**src/rtl/cdc_fifo_read_packer.sv**
```systemverilog
// Read-domain packer downstream of cdc_fifo: pops narrow FIFO words into a wide
// beat and presents it on a registered valid/ready output; flush closes a partial beat.
module cdc_fifo_read_packer #(
  parameter int DATA_WIDTH     = 4,
  parameter int WORDS_PER_BEAT = 2,
  parameter int COUNT_WIDTH    = 8
) (
  input  logic                                 read_clock,
  input  logic                                 read_reset,
  input  logic                                 fifo_empty,
  input  logic [DATA_WIDTH-1:0]                fifo_read_data,
  output logic                                 fifo_read_increment,
  input  logic                                 flush,
  output logic [DATA_WIDTH*WORDS_PER_BEAT-1:0] out_data,
  output logic                                 out_valid,
  input  logic                                 out_ready,
  output logic                                 out_partial,
  output logic [COUNT_WIDTH-1:0]               beat_count
);
  localparam int AW = $clog2(WORDS_PER_BEAT + 1);
  localparam logic [AW-1:0] FULL = AW'(WORDS_PER_BEAT);

  logic [WORDS_PER_BEAT-1:0][DATA_WIDTH-1:0] asm_q;
  logic [AW-1:0] asm_count;
  logic          partial_q;
  logic          flush_take, pop, xfer, accept;

  // Pop path deliberately excludes out_ready; the assembly register is the only buffer.
  assign flush_take = flush && (asm_count != '0) && (asm_count < FULL);
  assign pop        = !read_reset && !fifo_empty && (asm_count < FULL) && !flush_take;
  assign xfer       = (asm_count == FULL) && (!out_valid || out_ready);
  assign accept     = out_valid && out_ready;
  assign fifo_read_increment = pop;

  always_ff @(posedge read_clock) begin
    if (read_reset) begin
      asm_q       <= '0;
      asm_count   <= '0;
      partial_q   <= 1'b0;
      out_data    <= '0;
      out_valid   <= 1'b0;
      out_partial <= 1'b0;
      beat_count  <= '0;
    end else begin
      if (accept) beat_count <= beat_count + COUNT_WIDTH'(1);
      if (xfer) begin
        out_data    <= asm_q;
        out_partial <= partial_q;
        out_valid   <= 1'b1;
        asm_q       <= '0;
        asm_count   <= '0;
        partial_q   <= 1'b0;
      end else begin
        if (accept) out_valid <= 1'b0;
        if (pop) begin
          for (int i = 0; i < WORDS_PER_BEAT; i++)
            if (asm_count == AW'(i)) asm_q[i] <= fifo_read_data;
          asm_count <= asm_count + AW'(1);
        end
        // Unfilled slots are already zero, so forcing full yields a zero-padded beat.
        if (flush_take) begin
          asm_count <= FULL;
          partial_q <= 1'b1;
        end
      end
    end
  end
endmodule

```
**config.mk**
```make
export PLATFORM = asap7
export DESIGN_NAME = cdc_fifo_read_packer
export DESIGN_NICKNAME = d
export VERILOG_FILES = /design/src/rtl/cdc_fifo_read_packer.sv
export SDC_FILE = /design/constraint.sdc
export NUM_CORES = 1
export LEC_CHECK = 0
export ABC_AREA = 1
export BUFFER_PORTS_ARGS = -buffer_cell BUFx2_ASAP7_75t_R
export CAP_MARGIN = 20
export CORE_MARGIN = 1.5
export CORE_UTILIZATION = 50
export CORNER = TC
export CTS_CLUSTER_DIAMETER = 40
export DETAILED_ROUTE_END_ITERATION = 8
export GPL_ROUTABILITY_DRIVEN = 0
export PLACE_DENSITY = 0.83
export SLEW_MARGIN = 5
export SYNTH_ARGS = -nofsm -noshare
export SYNTH_HDL_FRONTEND = slang
export SYNTH_SLANG_ARGS = --single-unit
```
**constraint.sdc**
```tcl
# times in ps, capacitances in fF
create_clock -name read_clock -period 499 [get_ports read_clock]
set_input_delay 49.9 -clock read_clock [delete_from_list [all_inputs] [get_ports read_clock]]
set_output_delay 49.9 -clock read_clock [all_outputs]
set_load 5 [all_outputs]
```
Word-level counts from Yosys, hierarchy flattened. Index checks and enable logic that the tools add are counted.

$add $sub $neg: 2. Order comparisons: 1. Mux-type cells: 4. Reductions and logical operators: 20. Eq/ne operators: 2.

Operator list (count): $add A8 B1 Y8 const B (1); $logic_and A1 B1 Y1 (7); $reduce_bool A2 Y1 (3); $logic_not A1 Y1 (4); $mux W2 (2); $reduce_and A2 Y1 (2); $reduce_or A3 Y1 (1); $add A2 B1 Y2 const B (1); $eq A2 B1 Y1 const B (1); $eq A2 B2 Y1 const B (1); $logic_not A2 Y1 (1); $lt A2 B2 Y1 const B (1); $mux W1 (2); $reduce_or A2 Y1 (1); $logic_or A1 B1 Y1 (1).

Output and inout port bits: 19. Input port bits: 9. Flip-flop bits (word level): 29. Logic and storage cells: 38.

Logic depth before layout (Yosys ltp). Gate-level depths: netlist of the first run.

Depth after elaboration: 7. Gate-level depth with buffers: 6. Depth with buffers taken out: 6.

Worst setup path before layout of the first run. No wires, ideal clock.

Path type: register -> register. From: register out_valid. To: register asm_q[1] (netlist name). Arrival: 189.4 ps. Slack: 290.7 ps. Period minus slack after synthesis: 208.3 ps. Cell stages (with the launch flop): 7. Path buffers: 0. Data required time: 480.1 ps. Library setup time: 18.9 ps. Cells stage by stage: DFFHQNx1 INVx4 NAND2x2 NAND2x2 NAND2x2 AOI21x1 OA21x2.

Longest elaborated chain between the ends: 4.

Ends and longest elaborated chain: from (decl) (line 15) `output logic out_valid,`; from (signal assigned) (line 41) `out_valid <= 1'b0;`; from (signal assigned) (line 49) `out_valid <= 1'b1;`; from (signal assigned) (line 54) `if (accept) out_valid <= 1'b0;`; $logic_not A1 Y1 (line 31) `assign xfer = (asm_count == FULL) && (!out_valid || out_ready);`; $logic_or A1 B1 Y1 (line 31); $logic_and A1 B1 Y1 (line 31); $reduce_or A2 Y1 (no source line); to (signal, indexed assignment) (line 57) `if (asm_count == AW'(i)) asm_q[i] <= fifo_read_data;`; to (decl) (line 23) `logic [WORDS_PER_BEAT-1:0][DATA_WIDTH-1:0] asm_q;`.

No other way between the ends. A chain may end at the register's enable or synchronous reset.

Worst setup path after layout of the first run.
From: register asm_count[0]. To: output port fifo_read_increment.

Longest elaborated chain between the ends: 5. Elaborated cells between the ends (all ways): 7. Classes of those cells: order compare (1); reduce/logical (6).

Ends and longest elaborated chain: from (decl) (line 24) `logic [AW-1:0] asm_count;`; from (signal assigned) (line 58) `asm_count <= asm_count + AW'(1);`; branches (longest 4 deep; another with $lt A2 B2 Y1); $logic_and A1 B1 Y1 (*) (line 30) `assign pop = !read_reset && !fifo_empty && (asm_count < FULL) && !flush_take;`; to (decl) (line 12) `output logic fifo_read_increment,`.

Every way passes the cells marked *.

==> results.yml, run 1 <==
detailed_routing:
  wirelength_um: 305
  drt-initial-drc-count: 9
  m2Wirelength_um: 120
  antenna_left: 0
  m3_length_um: 149
  wl_m4_um: 23
  num_vias: 1213
  firstDrtPassIters: 2
  drc: 0
  vias_per_cell: 5.695
  routedWlPerCell_um: 1.432
logic_synthesis:
  synth-simple-area-share_pct: 22.42
  ys_ff_latch: 29
  synth_top_area_share_pct: 43.94
  syn_avg_cell_area_um2: 0.1395
  ys.flop_type: "DFFHQNx1"
  synth-seq-area-share_pct: 43.94
  synth.most_common_cell: "DFFHQNx1"
  synth_comb_area_leader: "compound AO/OA/AOI/OAI gates"
  netlist_instances: 138
  synth_area_leaders: "DFFHQNx1 44%, AOI21x1 10%, AO21x1 5.9%"
  syn_area_um2: 19.25
  synth_compound_area_share_pct: 25.00
  ys_types: 25
  yosys_warnings: 1
  synth_largest_area_cell: "DFFHQNx1"
  syn_nets: 147
  synthXorXnorAreaFrac_pct: 0
  async_flop_share_pct: 0
  synth_fa_ha_area_share_pct: 0
  ys_top_cells_by_count: "29 x DFFHQNx1, 19 x INVx1, 17 x AOI21x1, 13 x AO21x1, 8 x OA21x2"
timing:
  slew-limit-headroom_pct: 79.60
  worstMarginPinSlew_ps: 65.28
  hold_viol_final: 0
  max_clock_freq_mhz: 3300
  setup_viol: 0
  fin_ws_ps: 195.9
  slew_viol_final: 0
  tns_ps: 0
  fin_crit_ps: 303.1
  skew_ps: 3.161
  timing.final.crit_share_pct: 60.73
  holdWs_ps: 24.49
  rsz0062_at_grt: "no"
power:
  swShare_pct: 28.80
  intPower_uw: 98.14
  ir_drop_mv: 1.542
  p_leak_uw: 0.01956
  p_per_area_nw_per_um2: 6058
  p_sw_uw: 39.71
  clkPwrFrac_pct: 27.3
  pwr-share-seq_pct: 55.9
  pwr-share-comb_pct: 16.8
layout:
  multi_input_area_um2: 9.127
  finalNetCount: 178
  fill_cells: 190
  drive_above_1_share_pct: 37.87
  fin_util_pct: 62.24
  antenna_cells: 0
  regArea_um2: 8.456
  areaGrowthSynthToFinish_pct: 18.26
floorplan:
  core_um2: 36.57
  die_y_um: 9.204
  rows: 22
  start_util_pct: 52.63
  die-area_um2: 84.71
  ios: 28
  die_w_um: 9.204
clock_network:
  cts_buffer_depth: 2
  cts_setup_buffers: 0
  clockRootBuffer: "BUFx2"
  clkTransAtPathRegs_ps: 26
  cts_tree: "done"
  ctsHoldBuffers: 0
  cts_resized: 0
  clk_latency_ps: 48
  cts.sinks: 29
  htree_levels: 2
  cts_inserted_buffers: 5
placement:
  dpl.hpwl_um: 252.3
  io_buffers: 27
  place_ws_ps: 240.9
grt:
  overflow: 0
  grt_first_pass_wirelength_um: 519
  grt_pass1_vias: 1237
  grt_max_degree: 15
  grt_usage_pct: 4.652
critical_path:
  worstSetupEndpointType: "output port"
  crit_path_max_fanout: 12
  worstPathArrival_ps: 253
  required_ps: 449
  crit_path_start_kind: "flip-flop"
  worst-setup-path-type: "reg2out"
outcome:
  outcome: "finished clean"
job:
  timing.max_cap.violations: 0
worst_hold_path:
  hp-class: "in2reg"
path summary, 6_finish.rpt:
check,start,to,slack [ps],cells after the start
worst max register to register,asm_count[0],asm_q[3],239,6
worst max-delay path,asm_count[0],fifo_read_increment,196,4
worst min-delay path,fifo_read_data[2],asm_q[2],24,2
worst min register to register,asm_q[5],out_data[5],50,1
power groups by stage:
| stage | clock network (uW) | registers (uW) | logic (uW) |
|---|---|---|---|
| floorplan | 0 | 79.7 | 18.9 |
| CTS | 38.3 | 77.1 | 23.4 |
| detailed placement | 0 | 80.1 | 23.4 |
| global placement | 0 | 80.1 | 23.1 |
| global route | 40.5 | 77.3 | 24.2 |
| finish | 37.6 | 77.1 | 23.2 |
placed cells by master (no fill, tap or decap):
master / synthesis / routed
OA211x2: 1 / 1
NAND2x1: 5 / 5
INVx1: 19 / 19
INVx2: 4 / 4
AND3x1: 5 / 5
NAND2x2: 5 / 5
NOR2x1: 6 / 6
OA21x2: 8 / 8
INVx3: 3 / 3
DFFHQNx1: 29 / 29
BUFx2: 2 / 33
OR3x2: 1 / 1
NOR3x1: 2 / 2
OAI21x1: 2 / 2
AND3x4: 1 / 1
NAND3x1: 4 / 4
AO21x1: 13 / 13
AND3x2: 1 / 1
AOI211x1: 3 / 3
NOR2x2: 3 / 3
OR2x2: 1 / 1
AOI21x1: 17 / 17
BUFx4f: 0 / 1
INVx4: 1 / 1
NAND3x2: 1 / 1
critical path, cell delays in order, from the launching register on:
cell	delay [ps]
DFFHQNx1	69
INVx3	33
AND3x4	38
NOR2x2	25
BUFx2	37
registers in the layout, summed over array words and instances (netlist names):
register	flops
out_data	8
out_valid	1
partial_q	1
out_partial	1
asm_count	2
beat_count	8
asm_q	8
layout make-up:
| type | count | area share, % |
|---|---|---|
| inverter | 27 | 6.022 |
| multi-input combinational | 79 | 40.10 |
| sequential | 29 | 37.16 |
| clock buffer | 7 | 2.434 |
| tap | 44 | 5.637 |
| timing repair buffer | 27 | 8.648 |
routing by layer:
metal	up-vias	global-route usage [%]	share of wire, %
M1	506	-	-
M2	640	8.832	39
M3	49	9.338	49
M4	18	2.362	7.5
M5	0	2.203	3.6
M6	0	0	0
M7	-	0	0
kinds of logic (layout without fill, tap and decap cells):
logic type             Yosys count  after routing
buffers and inverters           30             61
DFF                             29             29
AOI/OAI and AO/OA               44             44
and+or+nand+nor                 35             35
metrics by stage:
step | instance area, um2 | instances | power, uW
final | 22.76 | 213 | 137.9
after global routing | 22.76 | 213 | 142.0
after CTS | 22.76 | 213 | 138.8
after detailed placement | 22.21 | 206 | 103.5
after global placement | 22.21 | 206 | 103.1
after floorplan | 19.25 | 138 | 98.56
Power figures use the tool's default switching activity.
==> inputs of run 2 (changes only) <==
==> constraint.sdc (replaced) <==
# times in ps, capacitances in fF
create_clock -name read_clock -period 320 [get_ports read_clock]
set_input_delay 32 -clock read_clock [delete_from_list [all_inputs] [get_ports read_clock]]
set_output_delay 32 -clock read_clock [all_outputs]
set_load 5 [all_outputs]
==> results.yml, run 2 (synthesized netlist as in run 1, its figures left out) <==
floorplan:
  die_y_um: 9.204
  ios: 28
  core_um2: 36.57
  rows: 22
  die-area_um2: 84.71
  start_util_pct: 52.63
  die_w_um: 9.204
worst_hold_path:
  hold_depth: 3
  hp-class: "in2reg"
  whs_endpoint: "asm_q[0]"
  hold_path_startpoint: "fifo_read_data[0]"
clock_network:
  cts_buffer_depth: 2
  cts_inserted_buffers: 5
  htree_levels: 2
  cts_setup_buffers: 0
  clk_latency_ps: 50
  clkTransAtPathRegs_ps: 27
  cts_resized: 0
  cts_tree: "done"
  ctsHoldBuffers: 0
  clockRootBuffer: "BUFx2"
  cts.sinks: 29
grt:
  grt_usage_pct: 4.808
  grt_first_pass_wirelength_um: 525
  grt_max_degree: 15
  overflow: 0
  grt_pass1_vias: 1189
detailed_routing:
  drt-initial-drc-count: 8
  num_vias: 1191
  drc: 0
  wirelength_um: 302
  firstDrtPassIters: 3
  vias_per_cell: 5.592
  antenna_left: 0
  routedWlPerCell_um: 1.418
placement:
  io_buffers: 27
  place_ws_ps: 62.19
  dpl.hpwl_um: 246.9
outcome:
  outcome: "finished clean"
critical_path:
  timing.rr.start: "asm_count[0]"
  worst-setup-path-type: "reg2out"
  r2r_end: "asm_q[3]"
  crit_path_max_fanout: 12
  worstPathArrival_ps: 255
  startpoint: "asm_count[0]"
  crit_path_start_kind: "flip-flop"
  required_ps: 288
  worstRegToRegCells: 6
  ff2ff_setup_slack_ps: 61
  worstSetupEndpointType: "output port"
timing:
  fin_ws_ps: 33.10
  rsz0062_at_grt: "no"
  tns_ps: 0
  worstMarginPinSlew_ps: 65.43
  timing.final.crit_share_pct: 89.66
  setup_viol: 0
  fin_crit_ps: 286.9
  hold_viol_final: 0
  slew_viol_final: 0
  slew-limit-headroom_pct: 79.55
  skew_ps: 4.178
  max_clock_freq_mhz: 3485
power:
  p_leak_uw: 0.01956
  p_per_area_nw_per_um2: 9444
  power_uw: 214.9
  ir_drop_mv: 2.914
layout:
  finalNetCount: 178
  layout.cells.most_common: "BUFx2"
  fill_cells: 205
  antenna_cells: 0
  drive_above_1_share_pct: 37.87
  layout_common_cells: "33 x BUFx2, 29 x DFFHQNx1, 19 x INVx1"
  areaGrowthSynthToFinish_pct: 18.26
  reg_top3: "asm_q x8, beat_count x8, out_data x8"
  fin_util_pct: 62.24
job:
  timing.max_cap.violations: 0
run 2: cell counts in the layout (fill, tap and decap cells not counted):
Identical to the previous run, type by type.
run 2: routing by layer:
layer | GRT usage (%) | wire, um | share of wire [%]
M2 | 9.661 | 126 | 42
M3 | 8.722 | 137 | 45
M4 | 2.409 | 21 | 7.0
M5 | 2.937 | 16 | 5.3
M6 | 0 | 0 | 0
M7 | 0 | 0 | 0
run 2: area by class of cell:
type / instances / area (um2) / share of cell area, %
sequential: 29 / 8.456 / 37.16
timing repair buffer: 27 / 1.968 / 8.648
tap: 44 / 1.283 / 5.637
clock buffer: 7 / 0.5540 / 2.434
inverter: 27 / 1.371 / 6.022
multi-input combinational: 79 / 9.127 / 40.10
run 2: worst max path at each step:
stage | slack, ps | end
after floorplan | 112 | asm_q[1]
after global placement | 69 | asm_q[2]
after detailed placement | 62 | asm_q[2]
after CTS | 32 | fifo_read_increment
after global routing | 24 | fifo_read_increment
final | 33 | fifo_read_increment
run 2: power breakdown:
part           leakage (uW)  switching (uW)  total [uW]  internal (uW)
Combinational        0.0126            23.4        36.1           12.7
Sequential          0.00640            4.34         120            116
Clock              0.000546            34.2        58.8           24.6
run 2: per-stage QoR:
stage	std cells	hold slack [ps]	cell area [um2]
after CTS	213	4.338	22.76
after detailed placement	206	53.62	22.21
after floorplan	138	40.41	19.25
after global placement	206	53.29	22.21
after global routing	213	1.823	22.76
final	213	5.514	22.76
run 2: worst max-delay path, stage by stage, from the launching register on:
cell      delay, ps
DFFHQNx1         70
INVx3            33
AND3x4           38
NOR2x2           25
BUFx2            36
==> inputs of run 3 (changes only) <==
--- a/config.mk
+++ b/config.mk
@@ -9,12 +9,12 @@
 export BUFFER_PORTS_ARGS = -buffer_cell BUFx2_ASAP7_75t_R
 export CAP_MARGIN = 20
 export CORE_MARGIN = 1.5
-export CORE_UTILIZATION = 50
+export CORE_UTILIZATION = 55
 export CORNER = TC
 export CTS_CLUSTER_DIAMETER = 40
 export DETAILED_ROUTE_END_ITERATION = 8
 export GPL_ROUTABILITY_DRIVEN = 0
-export PLACE_DENSITY = 0.83
+export PLACE_DENSITY = 0.89
 export SLEW_MARGIN = 5
 export SYNTH_ARGS = -nofsm -noshare
 export SYNTH_HDL_FRONTEND = slang
==> results.yml, run 3 (synthesized netlist as in run 1, its figures left out) <==
timing:
  holdWs_ps: 6.342
  hold_viol_final: 0
  max_clock_freq_mhz: 3489
  fin_ws_ps: 33.42
  skew_ps: 3.615
  fin_crit_ps: 286.6
  rsz0062_at_grt: "no"
  timing.final.crit_share_pct: 89.56
  worstMarginPinSlew_ps: 67.15
  slew-limit-headroom_pct: 79.01
  slew_viol_final: 0
  setup_viol: 0
  tns_ps: 0
power:
  p_leak_uw: 0.01956
  p_per_area_nw_per_um2: 9449
  clkPwrFrac_pct: 27.1
  pwr-share-seq_pct: 56.0
  swShare_pct: 28.65
  p_sw_uw: 61.46
  pwr-share-comb_pct: 16.9
  intPower_uw: 153.0
  ir_drop_mv: 5.484
grt:
  grt_usage_pct: 5.146
  grt_pass1_vias: 1201
  grt_max_degree: 15
  overflow: 0
  grt_first_pass_wirelength_um: 516
floorplan:
  die-area_um2: 79.48
  start_util_pct: 57.67
  rows: 21
  die_w_um: 8.915
  core_um2: 33.37
  die_y_um: 8.915
  ios: 28
worst_hold_path:
  hp-class: "in2reg"
critical_path:
  ff2ff_setup_slack_ps: 60
  crit_path_max_fanout: 12
  worstSetupEndpointType: "output port"
  worst-setup-path-type: "reg2out"
  required_ps: 288
  worstPathArrival_ps: 255
  crit_path_start_kind: "flip-flop"
clock_network:
  cts_buffer_depth: 2
  ctsHoldBuffers: 0
  cts_tree: "done"
  clockRootBuffer: "BUFx2"
  cts_resized: 0
  cts.sinks: 29
  clkTransAtPathRegs_ps: 26
  htree_levels: 2
  cts_setup_buffers: 0
  clk_latency_ps: 49
  cts_inserted_buffers: 5
detailed_routing:
  drc: 0
  num_vias: 1219
  antenna_left: 0
  routedWlPerCell_um: 1.436
  drt-initial-drc-count: 6
  vias_per_cell: 5.777
  wirelength_um: 303
  firstDrtPassIters: 2
placement:
  dpl.hpwl_um: 250.8
  place_inst: 204
  io_buffers: 27
  place_ws_ps: 61.10
layout:
  finalNetCount: 178
  antenna_cells: 0
  multi_input_area_um2: 9.127
  final_cells: 211
  fin_util_pct: 68.02
  reg_top3: "asm_q x8, beat_count x8, out_data x8"
  fill_cells: 188
  drive_above_1_share_pct: 37.87
  layout.cells.most_common: "BUFx2"
  layout_common_cells: "33 x BUFx2, 29 x DFFHQNx1, 19 x INVx1"
  areaGrowthSynthToFinish_pct: 17.95
  regArea_um2: 8.456
outcome:
  outcome: "finished clean"
job:
  timing.max_cap.violations: 0
[run 3: final timing paths]
path	end	depth (start not counted)	startpoint
max	fifo_read_increment	4	asm_count[0]
min reg2reg	out_data[6]	1	asm_q[6]
max reg2reg	asm_q[2]	6	asm_count[0]
min	asm_q[1]	2	fifo_read_data[1]
[run 3: layout make-up]
class	count	area share, %
Clock buffer	7	2.441
Inverter	27	6.037
Multi-Input combinational cell	79	40.21
Sequential cell	29	37.25
Tap cell	42	5.395
Timing Repair Buffer	27	8.671
[run 3: per-layer routing]
layer,wire length (um),up-vias,track usage (%)
M3,149,54,10.02
M1,-,506,-
M5,12,0,2.513
M6,0,0,0
M2,121,641,10.22
M4,20,18,2.497
M7,0,-,0
[run 3: critical path, stage by stage, from the launching register on]
cell	delay (ps)
DFFHQNx1	70
INVx3	34
AND3x4	38
NOR2x2	25
BUFx2	36
[run 3: power groups by stage]
stage / logic (uW) / clock network (uW) / registers (uW)
global placement: 35.9 / 0 / 125
finish: 36.1 / 58.2 / 120
floorplan: 29.4 / 0 / 124
CTS: 36.5 / 59.6 / 120
detailed placement: 36.4 / 0 / 125
global route: 38.0 / 63.0 / 120
[run 3: per-stage QoR]
| step | cell area [um2] | power (uW) |
|---|---|---|
| floorplan | 19.25 | 153.7 |
| global placement | 22.15 | 160.7 |
| detailed placement | 22.15 | 161.3 |
| CTS | 22.70 | 216.2 |
| global route | 22.70 | 221.3 |
| finish | 22.70 | 214.5 |
